### src/rtl/kyber_pkg.sv
// rtl/kyber_pkg.sv - shared Kyber arithmetic constants for the NTT modular datapath
package kyber_pkg;

   localparam int KYBER_DATA_WIDTH = 12;
   localparam int KYBER_Q          = 3329;
   localparam int KYBER_BARRETT_K  = 2 * KYBER_DATA_WIDTH;
   localparam int KYBER_BARRETT_M  = (1 << KYBER_BARRETT_K) / KYBER_Q;

   // Bits needed to hold the Barrett constant m.
   function automatic int barrett_m_width(input int m);
      return $clog2(m + 1);
   endfunction

endpackage

### src/rtl/mod_barrett_reduce.sv
// rtl/mod_barrett_reduce.sv - three-stage Barrett reduction of a 2*DATA_WIDTH product
module mod_barrett_reduce
   import kyber_pkg::*;
#(
   parameter int DATA_WIDTH = KYBER_DATA_WIDTH,
   parameter int MODULUS    = KYBER_Q,
   parameter int BARRETT_K  = KYBER_BARRETT_K,
   parameter int BARRETT_M  = KYBER_BARRETT_M
) (
   input  logic                      clk,
   input  logic                      rst_n,
   input  logic                      enable_i,
   input  logic                      valid_i,
   input  logic [2*DATA_WIDTH-1:0]   p_i,
   output logic [DATA_WIDTH-1:0]     result_o,
   output logic                      valid_o
);

   localparam int PW = 2 * DATA_WIDTH;
   localparam int MW = barrett_m_width(BARRETT_M);
   localparam int RW = DATA_WIDTH + 2;
   localparam logic [MW-1:0] M_W = MW'(BARRETT_M);
   localparam logic [RW-1:0] Q_R = RW'(MODULUS);

   logic [PW+MW-1:0] pm;
   logic [RW-1:0]    qh_d, qh_q;
   logic [RW-1:0]    p2_d, p2_q;
   logic [RW-1:0]    r_d, r_q;
   logic [DATA_WIDTH-1:0] res_d, res_q;
   logic             v2_q, v3_q, v4_q;

   // True remainder is below 2*MODULUS, so everything after the quotient
   // estimate can be done modulo 2^RW without losing information.
   always_comb begin
      pm    = {{MW{1'b0}}, p_i} * {{PW{1'b0}}, M_W};
      qh_d  = RW'(pm >> BARRETT_K);
      p2_d  = RW'(p_i);
      r_d   = p2_q - (qh_q * Q_R);
      res_d = DATA_WIDTH'((r_q >= Q_R) ? (r_q - Q_R) : r_q);
   end

   always_ff @(posedge clk or negedge rst_n) begin
      if (!rst_n) begin
         qh_q  <= '0;
         p2_q  <= '0;
         r_q   <= '0;
         res_q <= '0;
         v2_q  <= 1'b0;
         v3_q  <= 1'b0;
         v4_q  <= 1'b0;
      end else if (enable_i) begin
         qh_q  <= qh_d;
         p2_q  <= p2_d;
         r_q   <= r_d;
         res_q <= res_d;
         v2_q  <= valid_i;
         v3_q  <= v2_q;
         v4_q  <= v3_q;
      end
   end

   assign result_o = res_q;
   assign valid_o  = v4_q;

endmodule

### src/rtl/mod_mult_barrett_pipeline.sv
// rtl/mod_mult_barrett_pipeline.sv - 4-stage (a*b) mod q multiplier; MOD_MULT_RANGE_CHECK_EN adds range_err
module mod_mult_barrett_pipeline
   import kyber_pkg::*;
#(
   parameter int DATA_WIDTH = KYBER_DATA_WIDTH,
   parameter int MODULUS    = KYBER_Q,
   parameter int BARRETT_K  = KYBER_BARRETT_K,
   parameter int BARRETT_M  = KYBER_BARRETT_M
) (
   input  logic                  clk,
   input  logic                  rst_n,
   input  logic                  enable,
   input  logic                  valid_in,
   input  logic [DATA_WIDTH-1:0] a,
   input  logic [DATA_WIDTH-1:0] b,
   output logic [DATA_WIDTH-1:0] result,
   output logic                  valid_out
`ifdef MOD_MULT_RANGE_CHECK_EN
   ,
   output logic                  range_err
`endif
);

   localparam int PW = 2 * DATA_WIDTH;

   logic [PW-1:0] p_d, p_q;
   logic          v1_q;

`ifdef MOD_MULT_RANGE_CHECK_EN
   localparam logic [DATA_WIDTH:0] Q_X = (DATA_WIDTH + 1)'(MODULUS);
   logic       rerr_d;
   logic [3:0] rerr_q;

   // An out-of-range item enters the reducer as p=0 so its result comes out 0.
   always_comb begin
      rerr_d = ({1'b0, a} >= Q_X) || ({1'b0, b} >= Q_X);
      p_d    = rerr_d ? '0 : ({{DATA_WIDTH{1'b0}}, a} * {{DATA_WIDTH{1'b0}}, b});
   end

   always_ff @(posedge clk or negedge rst_n) begin
      if (!rst_n) begin
         rerr_q <= '0;
      end else if (enable) begin
         rerr_q <= {rerr_q[2:0], rerr_d};
      end
   end

   assign range_err = rerr_q[3];
`else
   always_comb begin
      p_d = {{DATA_WIDTH{1'b0}}, a} * {{DATA_WIDTH{1'b0}}, b};
   end
`endif

   always_ff @(posedge clk or negedge rst_n) begin
      if (!rst_n) begin
         p_q  <= '0;
         v1_q <= 1'b0;
      end else if (enable) begin
         p_q  <= p_d;
         v1_q <= valid_in;
      end
   end

   mod_barrett_reduce #(
      .DATA_WIDTH (DATA_WIDTH),
      .MODULUS    (MODULUS),
      .BARRETT_K  (BARRETT_K),
      .BARRETT_M  (BARRETT_M)
   ) u_reduce (
      .clk      (clk),
      .rst_n    (rst_n),
      .enable_i (enable),
      .valid_i  (v1_q),
      .p_i      (p_q),
      .result_o (result),
      .valid_o  (valid_out)
   );

endmodule

### config.mk
export PLATFORM = ihp-sg13g2
export DESIGN_NAME = mod_mult_barrett_pipeline
export DESIGN_NICKNAME = d
export VERILOG_FILES = /design/src/rtl/kyber_pkg.sv /design/src/rtl/mod_barrett_reduce.sv /design/src/rtl/mod_mult_barrett_pipeline.sv
export SDC_FILE = /design/constraint.sdc
export NUM_CORES = 1
export LEC_CHECK = 0
export BUFFER_PORTS_ARGS = -buffer_cell sg13g2_buf_2
export CAP_MARGIN = 0
export CORE_ASPECT_RATIO = 0.5
export CORE_MARGIN = 30
export CORE_UTILIZATION = 30
export DETAILED_ROUTE_END_ITERATION = 8
export GPL_ROUTABILITY_DRIVEN = 0
export PLACE_DENSITY_LB_ADDON = 0.12
export SLEW_MARGIN = 20
export SYNTH_ARGS = -nofsm -noshare
export SYNTH_HDL_FRONTEND = slang
export SYNTH_SLANG_ARGS = --single-unit
### constraint.sdc
create_clock -name clk -period 3.2 [get_ports clk]
set_clock_uncertainty 0.2 [all_clocks]
set_input_delay 0.32 -clock clk [delete_from_list [all_inputs] [get_ports clk]]
set_output_delay 0.32 -clock clk [all_outputs]
set_load 0.03 [all_outputs]
==> impl_results.md, run 1 <==
* CTS sink cnt at slightly above 80
* Remaining global-route overflow at 0
* Reg2Reg Depth at 27
* WL per Instance at between 20 and 25 um
* Metal3 WL at approximately 43 mm
* Period Utilization, post-route at 111.8%
* RSZ-0062 raised after global routing: true
* WP data required at slightly above 3000 ps
* Yosys reg bits at 81
* Crit path DAT at ~3500 ps
* Yosys Warn Count at 1
* Setup Viol. Count Final at 17
* Vias per cell at 5.415
* Fillcell total at between 7000 and 8000
* Detail Route Antenna Nets at 0
* DRC at 0
* Initial antenna violation count at 0
* Setup CP Type: reg -> reg
* Clock buffer depth at 2
* Pins over their fanout limit at 1
* Setup crit start: p_q[10]
* Final Hold Viols at 0
* Die Height at about 300 um
* Max Transition Viols Final at 0
* Die area at 161500 um2
* Synth Cell Area at roughly 34000 um2
* Worst-Skew Late Latency at 230 ps
* Initial DRC count at about 900
* Status: complete, but fails checks
* Well Taps at 0
* Global router's overall resource usage at 7.012%
* Hold Crit Depth at 2
* Wl on Metal2 at roughly 45 mm
* Setup tns final at -3608 ps
* Mapped Nets at around 3100
* Unique masters post-synth at 37
* Num ports at 41
* Fmax at 279.5 MHz
* Vias at between 20000 and 25000
* Ratio of cells with drive above 1 in the final layout at about a tenth
* Core footprint at between 100000 and 150000 um2
* First-pass GRT wire length at between 100 and 150 mm
* Design Area, Final at 44810 um2
* Setup crit end kind: flop
* HPWL Detailed at roughly 75 mm
* Max-Slew Margin vs Limit at a little over four fifths
* Reg clk slew, reported paths at 30 ps
* # nets final at about 4200
* Placed inst area at about 42000 um2
* Clk root buf: buf_16
* Startpoint types: flop
* Syn avg cell area at approximately 11 um2
* Min cycle time layout at 3578 ps
* # diodes at 0
* Chip Width at around 540 um
* R2R setup slack at -380 ps
* Initial Util at ~30%
* Worst Hold Class: in -> reg
* Crit Reg-Reg Startpoint: p_q[10]
* Dpl cells at approximately 4000
* Number of buffers added on ports at 40
* Max-cap viol count at 0
* Area Growth Syn to Fin at 30.12%
* Measured slew at the worst slew-check pin at 418.1 ps
* R2R Path End: u_reduce.qh_q[7]
* Final worst slack at -378.3 ps
* Hold path endpoint: v1_q
* Seq/Total Area, Yosys at between 10% and 20%
* Max FO, Critical Path at 7
* Number of global-route vias before repair at around 23000
* TritonCTS clock tree: built
* Pre-antenna DRT Iters at 5
* Post-Route WL at approximately 90 mm
* Min-delay src: valid_in
* Row Count at 63
* Final cell count without fillers at ~4200
* Wire length on Metal4 at 1.132 mm
* TritonCTS buffer count at 17
* Util after Layout at 39.32%
* Cell count after synthesis at 3071
* Largest net degree at the start of global routing at 17
* Max H-tree Level at 4
* Failing checks: max-fanout violations, negative setup slack
sequential cells by signal, indices dropped and copies added (netlist names):
name / cells
u_reduce.r_q: 14
u_reduce.v3_q: 1
p_q: 24
v1_q: 1
u_reduce.valid_o: 1
u_reduce.result_o: 12
u_reduce.p2_q: 14
u_reduce.v2_q: 1
u_reduce.qh_q: 13
per-layer routing:
layer | global-route usage, % | share of wire [%]
Metal2 | 15.64 | 51
Metal3 | 12.65 | 48
Metal4 | 0.002578 | 1.3
Metal5 | 0 | 0.039
critical path, cell delays in order, from the launching register on:
cell and delay, ps:
dfrbpq_2 220, buf_8 90, buf_2 100, xor2_1 150, a21oi_1 90, a21o_1 120, a221oi_1 250, buf_8 150
xor2_1 110, xnor2_1 130, xor2_1 200, buf_1 110, buf_1 60, buf_1 70, xor2_1 100, nand4_1 150
a21oi_2 110, a221oi_1 120, buf_2 120, o21ai_1 100, o21ai_1 100, nor2_2 90, buf_1 70, or2_1 80
nand2_2 60, buf_1 80, xor2_1 100, mux2_1 120
final cells by class:
cell class                 count  area [um2]  area share [%]
clock inverter                15       81.65          0.1822
sequential                    81        3986           8.895
clock buffer                  17       771.1           1.721
multi-input combinational   2578       27010           60.28
inverter                      97       540.7           1.207
timing repair buffer        1406       12420           27.72
logic make-up after synthesis:
| logic type | Yosys count | synth area share [%] |
|---|---|---|
| compound gates | 803 | 23.42 |
| xor+xnor | 544 | 22.93 |
| buf+inv | 412 | 10.98 |
| flops | 81 | 11.52 |
| mux | 54 | 2.845 |
| simple gates | 1177 | 28.30 |
worst max-delay path by stage:
stage	slack (ps)	cells after the start	end
final	-380	27	u_reduce.qh_q[7]
after global routing	-690	25	u_reduce.qh_q[11]
after CTS	-410	27	u_reduce.qh_q[11]
after detailed placement	-720	25	p_q[22]
after global placement	-650	25	p_q[22]
after floorplan	-340	27	p_q[22]
stage by stage:
stage	setup WS, ps	hold WS [ps]
after floorplan	-340.5	81.46
after global placement	-648.6	85.76
after detailed placement	-718.9	86.90
after CTS	-409.9	2.857
after global routing	-685.1	17.63
final	-378.3	85.59
cells in the mapped netlist:
master / count / area, um2
buf_16: 6 / 272.2
nand2b_1: 78 / 707.6
a22oi_1: 67 / 726.9
and2_1: 70 / 635.0
nor2_1: 292 / 2119
buf_2: 74 / 671.3
nand3b_1: 23 / 292.1
and4_1: 6 / 87.09
inv_2: 5 / 36.29
a21o_1: 61 / 774.7
inv_1: 92 / 500.8
or2_1: 68 / 616.9
nor4_1: 18 / 196.0
nor3_1: 41 / 372.0
nand3_1: 73 / 662.3
a21oi_2: 2 / 29.03
xor2_1: 136 / 1974
nand2_2: 6 / 65.32
nor2b_1: 67 / 607.8
buf_8: 24 / 566.1
o21ai_1: 344 / 3121
nand4_1: 24 / 261.3
and3_1: 10 / 127.0
or3_1: 10 / 127.0
a21oi_1: 250 / 2268
buf_4: 28 / 406.4
mux2_1: 54 / 979.8
buf_1: 183 / 1328
a21o_2: 1 / 14.52
nor2_2: 1 / 10.89
nand2_1: 386 / 2801
nor3_2: 1 / 16.33
a221oi_1: 78 / 1132
and2_2: 1 / 10.89
xnor2_1: 408 / 5922
or4_1: 2 / 29.03
dfrbpq_1: 81 / 3968
timing repair:
action | CTS | global route
endpoints found under the setup margin | 22 | 24
gates resized for setup | 120 | 75
cloned | 0 | 0
pin swaps | 119 | 139
endpoints found under the hold margin | 0 | 0
setup buffers | 87 | 71
hold buffers | 0 | 0
layout by cell type, fill, tap and decap left out, types with 70 or more instances in the layout:
master / n
nor2_1: 284
xnor2_1: 408
and2_1: 70
nand2_1: 363
buf_2: 181
dfrbpq_1: 71
nand3_1: 73
a221oi_1: 78
buf_1: 1113
inv_1: 105
xor2_1: 136
buf_8: 71
nand2b_1: 77
a21oi_1: 228
o21ai_1: 344
Power of run 1 is not shown: default switching activity piles up to over one toggle a cycle in this logic, so the estimate is an artifact.
==> run 2: changes to the inputs <==
BUFFER_PORTS_ARGS = -buffer_cell sg13g2_buf_4   (was -buffer_cell sg13g2_buf_2)
REMOVE_ABC_BUFFERS = 1   (was unset)
==> run 2 against run 1 <==
The flow still finishes with violations (max-fanout violations, negative setup slack). Non-clock buffer count is 13 higher. Sequential share of layout area barely moved. Register-to-register slack improved by 60 ps. First-iteration DRC count grew 14%. Hold slack worse by 2.5 ps. Routed wire length up 0.25%. Cell count up 0.31%. Worst setup slack worse by 2.1 ps. Critical path depth unchanged. Maximum frequency barely moved. Critical endpoint is now p_q[22].
==> impl_results.md, run 2 (synthesis results as in run 1) <==
* Status: complete, but fails checks
* Failing checks: max-fanout violations, negative setup slack
* Pre-antenna DRT Iters at 5 (unchanged)
* WP data required at 3110 ps (about the same)
* Die area at 161500 um2 (unchanged)
* R2R Path End: u_reduce.qh_q[9]
* DRC at 0 (unchanged)
* Most common cell after layout, fill and taps aside: buf_1
* Post-Route WL at 89.30 mm (+0.25%)
* # diodes at 0 (unchanged)
* Chip Width at 539.2 um (unchanged)
* Area of the multi-input gates at 26990 um2 (about the same)
* Initial Util at 30.22% (unchanged)
* Crit Reg-Reg Startpoint: p_q[8]
* TritonCTS clock tree: built
* WL per Instance at 21.23 um (about the same)
* Number of global-route vias before repair at 23010 (-0.52%)
* Biggest register: p_q
* Util after Layout at 39.34% (about the same)
* Detail Route Antenna Nets at 0 (unchanged)
* Final Hold Viols at 0 (unchanged)
* Placed inst area at 41790 um2 (+0.47%)
* Hold Crit Depth at 2 (unchanged)
* Clock buffer depth at 2 (unchanged)
* Vias at 22940 (+1.0%)
* # nets final at 4222 (+0.31%)
* Crit path DAT at 3490 ps (about the same)
* Core footprint at 114000 um2 (unchanged)
* Final worst slack at -380.4 ps (-2.126 ps)
* CTS sink cnt at 81 (unchanged)
* Fillcell total at 7796 (+1.1%)
* Setup crit end kind: flop
* Worst-Skew Late Latency at 230 ps (about the same)
* Final cell count without fillers at 4207 (+0.31%)
* Largest register FFs at 24 (unchanged)
* Initial antenna violation count at 0 (unchanged)
* Place WS at -676.8 ps (+42.08 ps)
* Max Transition Viols Final at 0 (unchanged)
* Max FO, Critical Path at 4 (-3)
* FF+latch area at 3990 um2 (about the same)
* Fmax at 279.3 MHz (about the same)
* Remaining global-route overflow at 0 (unchanged)
* Reg clk slew, reported paths at 30 ps (about the same)
* Metal3 WL at 43.16 mm (+0.56%)
* Max H-tree Level at 4 (unchanged)
* Row Count at 63 (unchanged)
* Hold path endpoint: v1_q
* Clk root buf: buf_16
* Wire length on Metal4 at 1.525 mm (+35%)
* First-pass GRT wire length at 140.2 mm (about the same)
* Vias per cell at 5.452 (+0.69%)
* Num ports at 41 (unchanged)
* R2R setup slack at -320 ps (+60 ps)
* Startpoint types: primary input
* Dpl cells at 4021 (+0.15%)
* Top Metal Used: Metal4
* Measured slew at the worst slew-check pin at 379.0 ps (-39.17 ps)
* Reg2Reg Depth at 27 (unchanged)
* Design Area, Final at 44830 um2 (about the same)
* Min cycle time layout at 3580 ps (+2.126 ps)
* Setup CP Type: in -> reg
* Number of buffers added on ports at 40 (unchanged)
* Max-cap viol count at 0 (unchanged)
* Wl on Metal2 at 44.62 mm (-0.84%)
* Initial DRC count at 1029 (+14%)
* Area Growth Syn to Fin at 30.17% (about the same)
* TritonCTS buffer count at 17 (unchanged)
* Min-delay src: valid_in
* Setup Viol. Count Final at 19 (+2)
* RSZ-0062 raised after global routing: true
* Well Taps at 0 (unchanged)
* Global router's overall resource usage at 7.009% (about the same)
* Largest net degree at the start of global routing at 17 (unchanged)
* Period Utilization, post-route at 111.9% (about the same)
* Most frequent cells in the layout: 1129 x buf_1, 408 x xnor2_1, 367 x nand2_1
* Ratio of cells with drive above 1 in the final layout at 9.746% (-0.030 points)
* Worst Hold Class: in -> reg
* Die Height at 299.6 um (unchanged)
* Pins over their fanout limit at 1 (unchanged)
* Max-Slew Margin vs Limit at 84.89% (+1.6 points)
* HPWL Detailed at 75.14 mm (-0.28%)
* Regs by FF count: p_q: 24 flops, u_reduce.p2_q: 14 flops, u_reduce.r_q: 14 flops
run 2: stage by stage:
| stage | hold WS, ps | TNS (ps) |
|---|---|---|
| CTS | 19.58 | -5153 |
| detailed placement | 90.21 | -9919 |
| floorplan | 79.90 | -4244 |
| global placement | 89.30 | -6467 |
| finish | 83.07 | -4364 |
| global route | 19.24 | -10270 |
run 2: worst max path at each step:
stage / startpoint / to / cells past startpoint
global route: a[1] / p_q[22] / 27
CTS: p_q[4] / u_reduce.qh_q[12] / 26
floorplan: p_q[6] / u_reduce.qh_q[12] / 20
global placement: a[2] / p_q[22] / 25
finish: b[1] / p_q[22] / 27
detailed placement: a[2] / p_q[22] / 25
run 2: cell type report:
class	instances	share of cell area [%]
multi-input cells	2578	60.20
clock buffers	17	1.720
inverters	97	1.206
repair buffers	1419	27.79
flip-flops and latches	81	8.900
clock inverters	15	0.1821
run 2: what timing repair did:
item                       in CTS  in global routing
gates resized for setup        77                100
setup buffers                 124                 62
hold buffers                    0                  0
pin swaps                     105                141
setup endpoints to repair      22                 27
run 2: worst max-delay path: stages:
cell      delay (ps)
buf_4             70
nand2_1           60
o21ai_1          190
xor2_1           180
xor2_1           160
buf_1            100
nand3_1           40
nand3_1          140
o21ai_1          160
buf_2            120
nor3_2            50
a221oi_1         160
buf_2            130
a21oi_2           80
buf_1             80
o21ai_1           90
nand4_1          150
buf_4            120
a21oi_2           80
o21ai_1           80
a21o_1           140
a221oi_1         180
o21ai_1          120
and2_2           110
a221oi_1         160
xnor2_1          120
mux2_1           100
run 2: routing by layer:
layer | up-vias | global-route usage, %
Metal5 | - | 0
Metal4 | 0 | 0.04125
Metal3 | 299 | 12.70
Metal2 | 10080 | 15.53
Metal1 | 12560 | -
Power of run 2 is left out for the same reason.
==> run 3: changes to the inputs <==
CORE_ASPECT_RATIO = unset   (was 0.5)
==> run 3 against run 2 <==
The flow still finishes with violations (max-fanout violations, negative setup slack). Clock-buffer cell count stayed put. Die area is 1.5% lower. Maximum frequency is 0.23% lower.
==> impl_results.md, run 3 (synthesis results as in run 1) <==
* Wire length on Metal4 at 3.148 mm (+110%)
* Metal3 WL at 38.77 mm (-10%)
* Largest delay share family, worst path: compound AO/OA/AOI/OAI gates
* Num ports at 41 (unchanged)
* CTS sink cnt at 81 (unchanged)
* Clk root buf: buf_16
* Area Growth Syn to Fin at 29.34%
* Die Height at 398.8 um (+33%)
* Initial antenna violation count at 0 (unchanged)
* Max-Slew Margin vs Limit at 82.75% (-2.1 points)
* Wl on Metal2 at 47.45 mm (+6.4%)
* Failing checks: max-fanout violations, negative setup slack
* Min cycle time layout at 3589 ps (+8.379 ps)
* Number of buffers added on ports at 40 (unchanged)
* Most common cell after layout, fill and taps aside: buf_1
* Place WS at -698.5 ps (-21.70 ps)
* Biggest register: p_q
* Startpoint types: primary input
* Ratio of cells with drive above 1 in the final layout at 9.817% (+0.071 points)
* # hold bufs at CTS at 0 (unchanged)
* Core footprint at 113800 um2 (-0.10%)
* Max FO, Critical Path at 6 (+2)
* # diodes at 0 (unchanged)
* Vias per cell at 5.565 (+2.1%)
* Clock buffer depth at 2 (unchanged)
* Final worst slack at -388.8 ps (-8.379 ps)
* Setup CP Type: in -> reg
* Area of the multi-input gates at 27040 um2 (+0.21%)
* Max-cap viol count at 0 (unchanged)
* Setup crit end kind: flop
* TritonCTS clock tree: built
* Detail Route Antenna Nets at 0 (unchanged)
* Pre-antenna DRT Iters at 5 (unchanged)
* Fmax at 278.6 MHz (-0.23%)
* WL per Instance at 21.31 um (+0.40%)
* Regs by FF count: p_q: 24 flops, u_reduce.p2_q: 14 flops, u_reduce.r_q: 14 flops
* Row Count at 89 (+41%)
* Largest register FFs at 24 (unchanged)
* Worst-Skew Late Latency at 230 ps (about the same)
* Initial Util at 30.25% (+0.032 points)
* Vias at 23360 (+1.8%)
* CP max-delay cell: a221oi_1
* Max Transition Viols Final at 0 (unchanged)
* Measured slew at the worst slew-check pin at 432.5 ps (+53.52 ps)
* Worst stage delay on the critical path at 200 ps (about the same)
* Crit path DAT at 3490 ps (about the same)
* Reg clk slew, reported paths at 30 ps (about the same)
* Global router's overall resource usage at 7.136% (+0.13 points)
* Final Hold Viols at 0 (unchanged)
* Worst Path Buf+Inv at 8 (+2)
* Die area at 159100 um2 (-1.5%)
* Well Taps at 0 (unchanged)
* Worst Hold Class: in -> async
* Number of global-route vias before repair at 22970 (-0.15%)
* Post-Route WL at 89.45 mm (+0.16%)
* TritonCTS buffer count at 17 (unchanged)
* Chip Width at 398.8 um (-26%)
* Status: complete, but fails checks
* FF+latch area at 3990 um2 (unchanged)
* RSZ-0062 raised after global routing: true
* Setup Viol. Count Final at 19 (unchanged)
* Most Frequent Cell on Critical Path: o21ai_1
* Period Utilization, post-route at 112.2% (+0.26 points)
* WP data required at 3100 ps (about the same)
* Most frequent cells in the layout: 1122 x buf_1, 408 x xnor2_1, 373 x nand2_1
* Max H-tree Level at 4 (unchanged)
* HPWL Detailed at 74.92 mm (-0.29%)
* DRC at 0 (unchanged)
* Remaining global-route overflow at 0 (unchanged)
* Fillcell total at 7761 (-0.45%)
* # nets final at 4212 (-0.24%)
* Pins over their fanout limit at 1 (unchanged)
* Largest net degree at the start of global routing at 17 (unchanged)
* First-pass GRT wire length at 141.0 mm (+0.54%)
* Initial DRC count at 1136 (+10%)
==> run 3: cell types whose count changed in the layout (fill, tap and decap cells not counted), sizes merged <==
cell | previous run | this run
buf | 1436 | 1426
==> run 3: stage by stage <==
step / instance area [um2] / hold WS (ps) / setup TNS, ps / cells / utilization [%]
detailed placement: 41570 / 92.04 / -7795 / 4021 / 36.51
global route: 44540 / 41.00 / -9886 / 4197 / 39.13
finish: 44540 / 85.85 / -4037 / 4197 / 39.13
global placement: 41570 / 91.44 / -6706 / 4021 / 36.51
CTS: 43710 / 28.66 / -3346 / 4150 / 38.39
floorplan: 31200 / 79.90 / -4244 / 2756 / -
==> run 3: final timing paths <==
kind,start,endpoint,slack [ps],cells after the start
max in group asynchronous,rst_n,p_q[23],1840,4
worst min register to register,u_reduce.result_o[8],u_reduce.result_o[8],100,2
worst min-delay path,rst_n,u_reduce.valid_o,90,1
worst max-delay path,b[4],p_q[22],-390,28
worst max register to register,p_q[3],u_reduce.qh_q[12],-300,27
min in group clk,valid_in,v1_q,90,2
==> run 3: cell type report <==
class / instances / share of cell area, %
clock inverters: 15 / 0.1833
multi-input cells: 2578 / 60.71
clock buffers: 17 / 1.731
flip-flops and latches: 81 / 8.957
inverters: 97 / 1.238
repair buffers: 1409 / 27.18
==> run 3: repair_timing <==
item                                    CTS  global route
pin swaps                               146           161
gates resized for setup                  98           101
setup buffers                           106            60
cloned                                    0             0
endpoints found under the setup margin   20            25
==> run 3: worst reg2reg max path, delay by kind of cell, from the launching register on <==
family	cells	stage delay, ps
multiplexers	1	120
flip-flops	1	200
AO/OA/AOI/OAI	9	1040
buffers and inverters	6	640
XOR/XNOR	2	330
AND/OR/NAND/NOR	9	840
==> run 3: per-layer routing <==
metal / part of all wire (%) / vias up / track usage [%]
Metal1: - / 12550 / -
Metal2: 53 / 10290 / 17.45
Metal3: 43 / 510 / 11.57
Metal4: 3.5 / 8 / 0.08408
Metal5: 0.085 / - / 0
Power of run 3 is left out for the same reason.
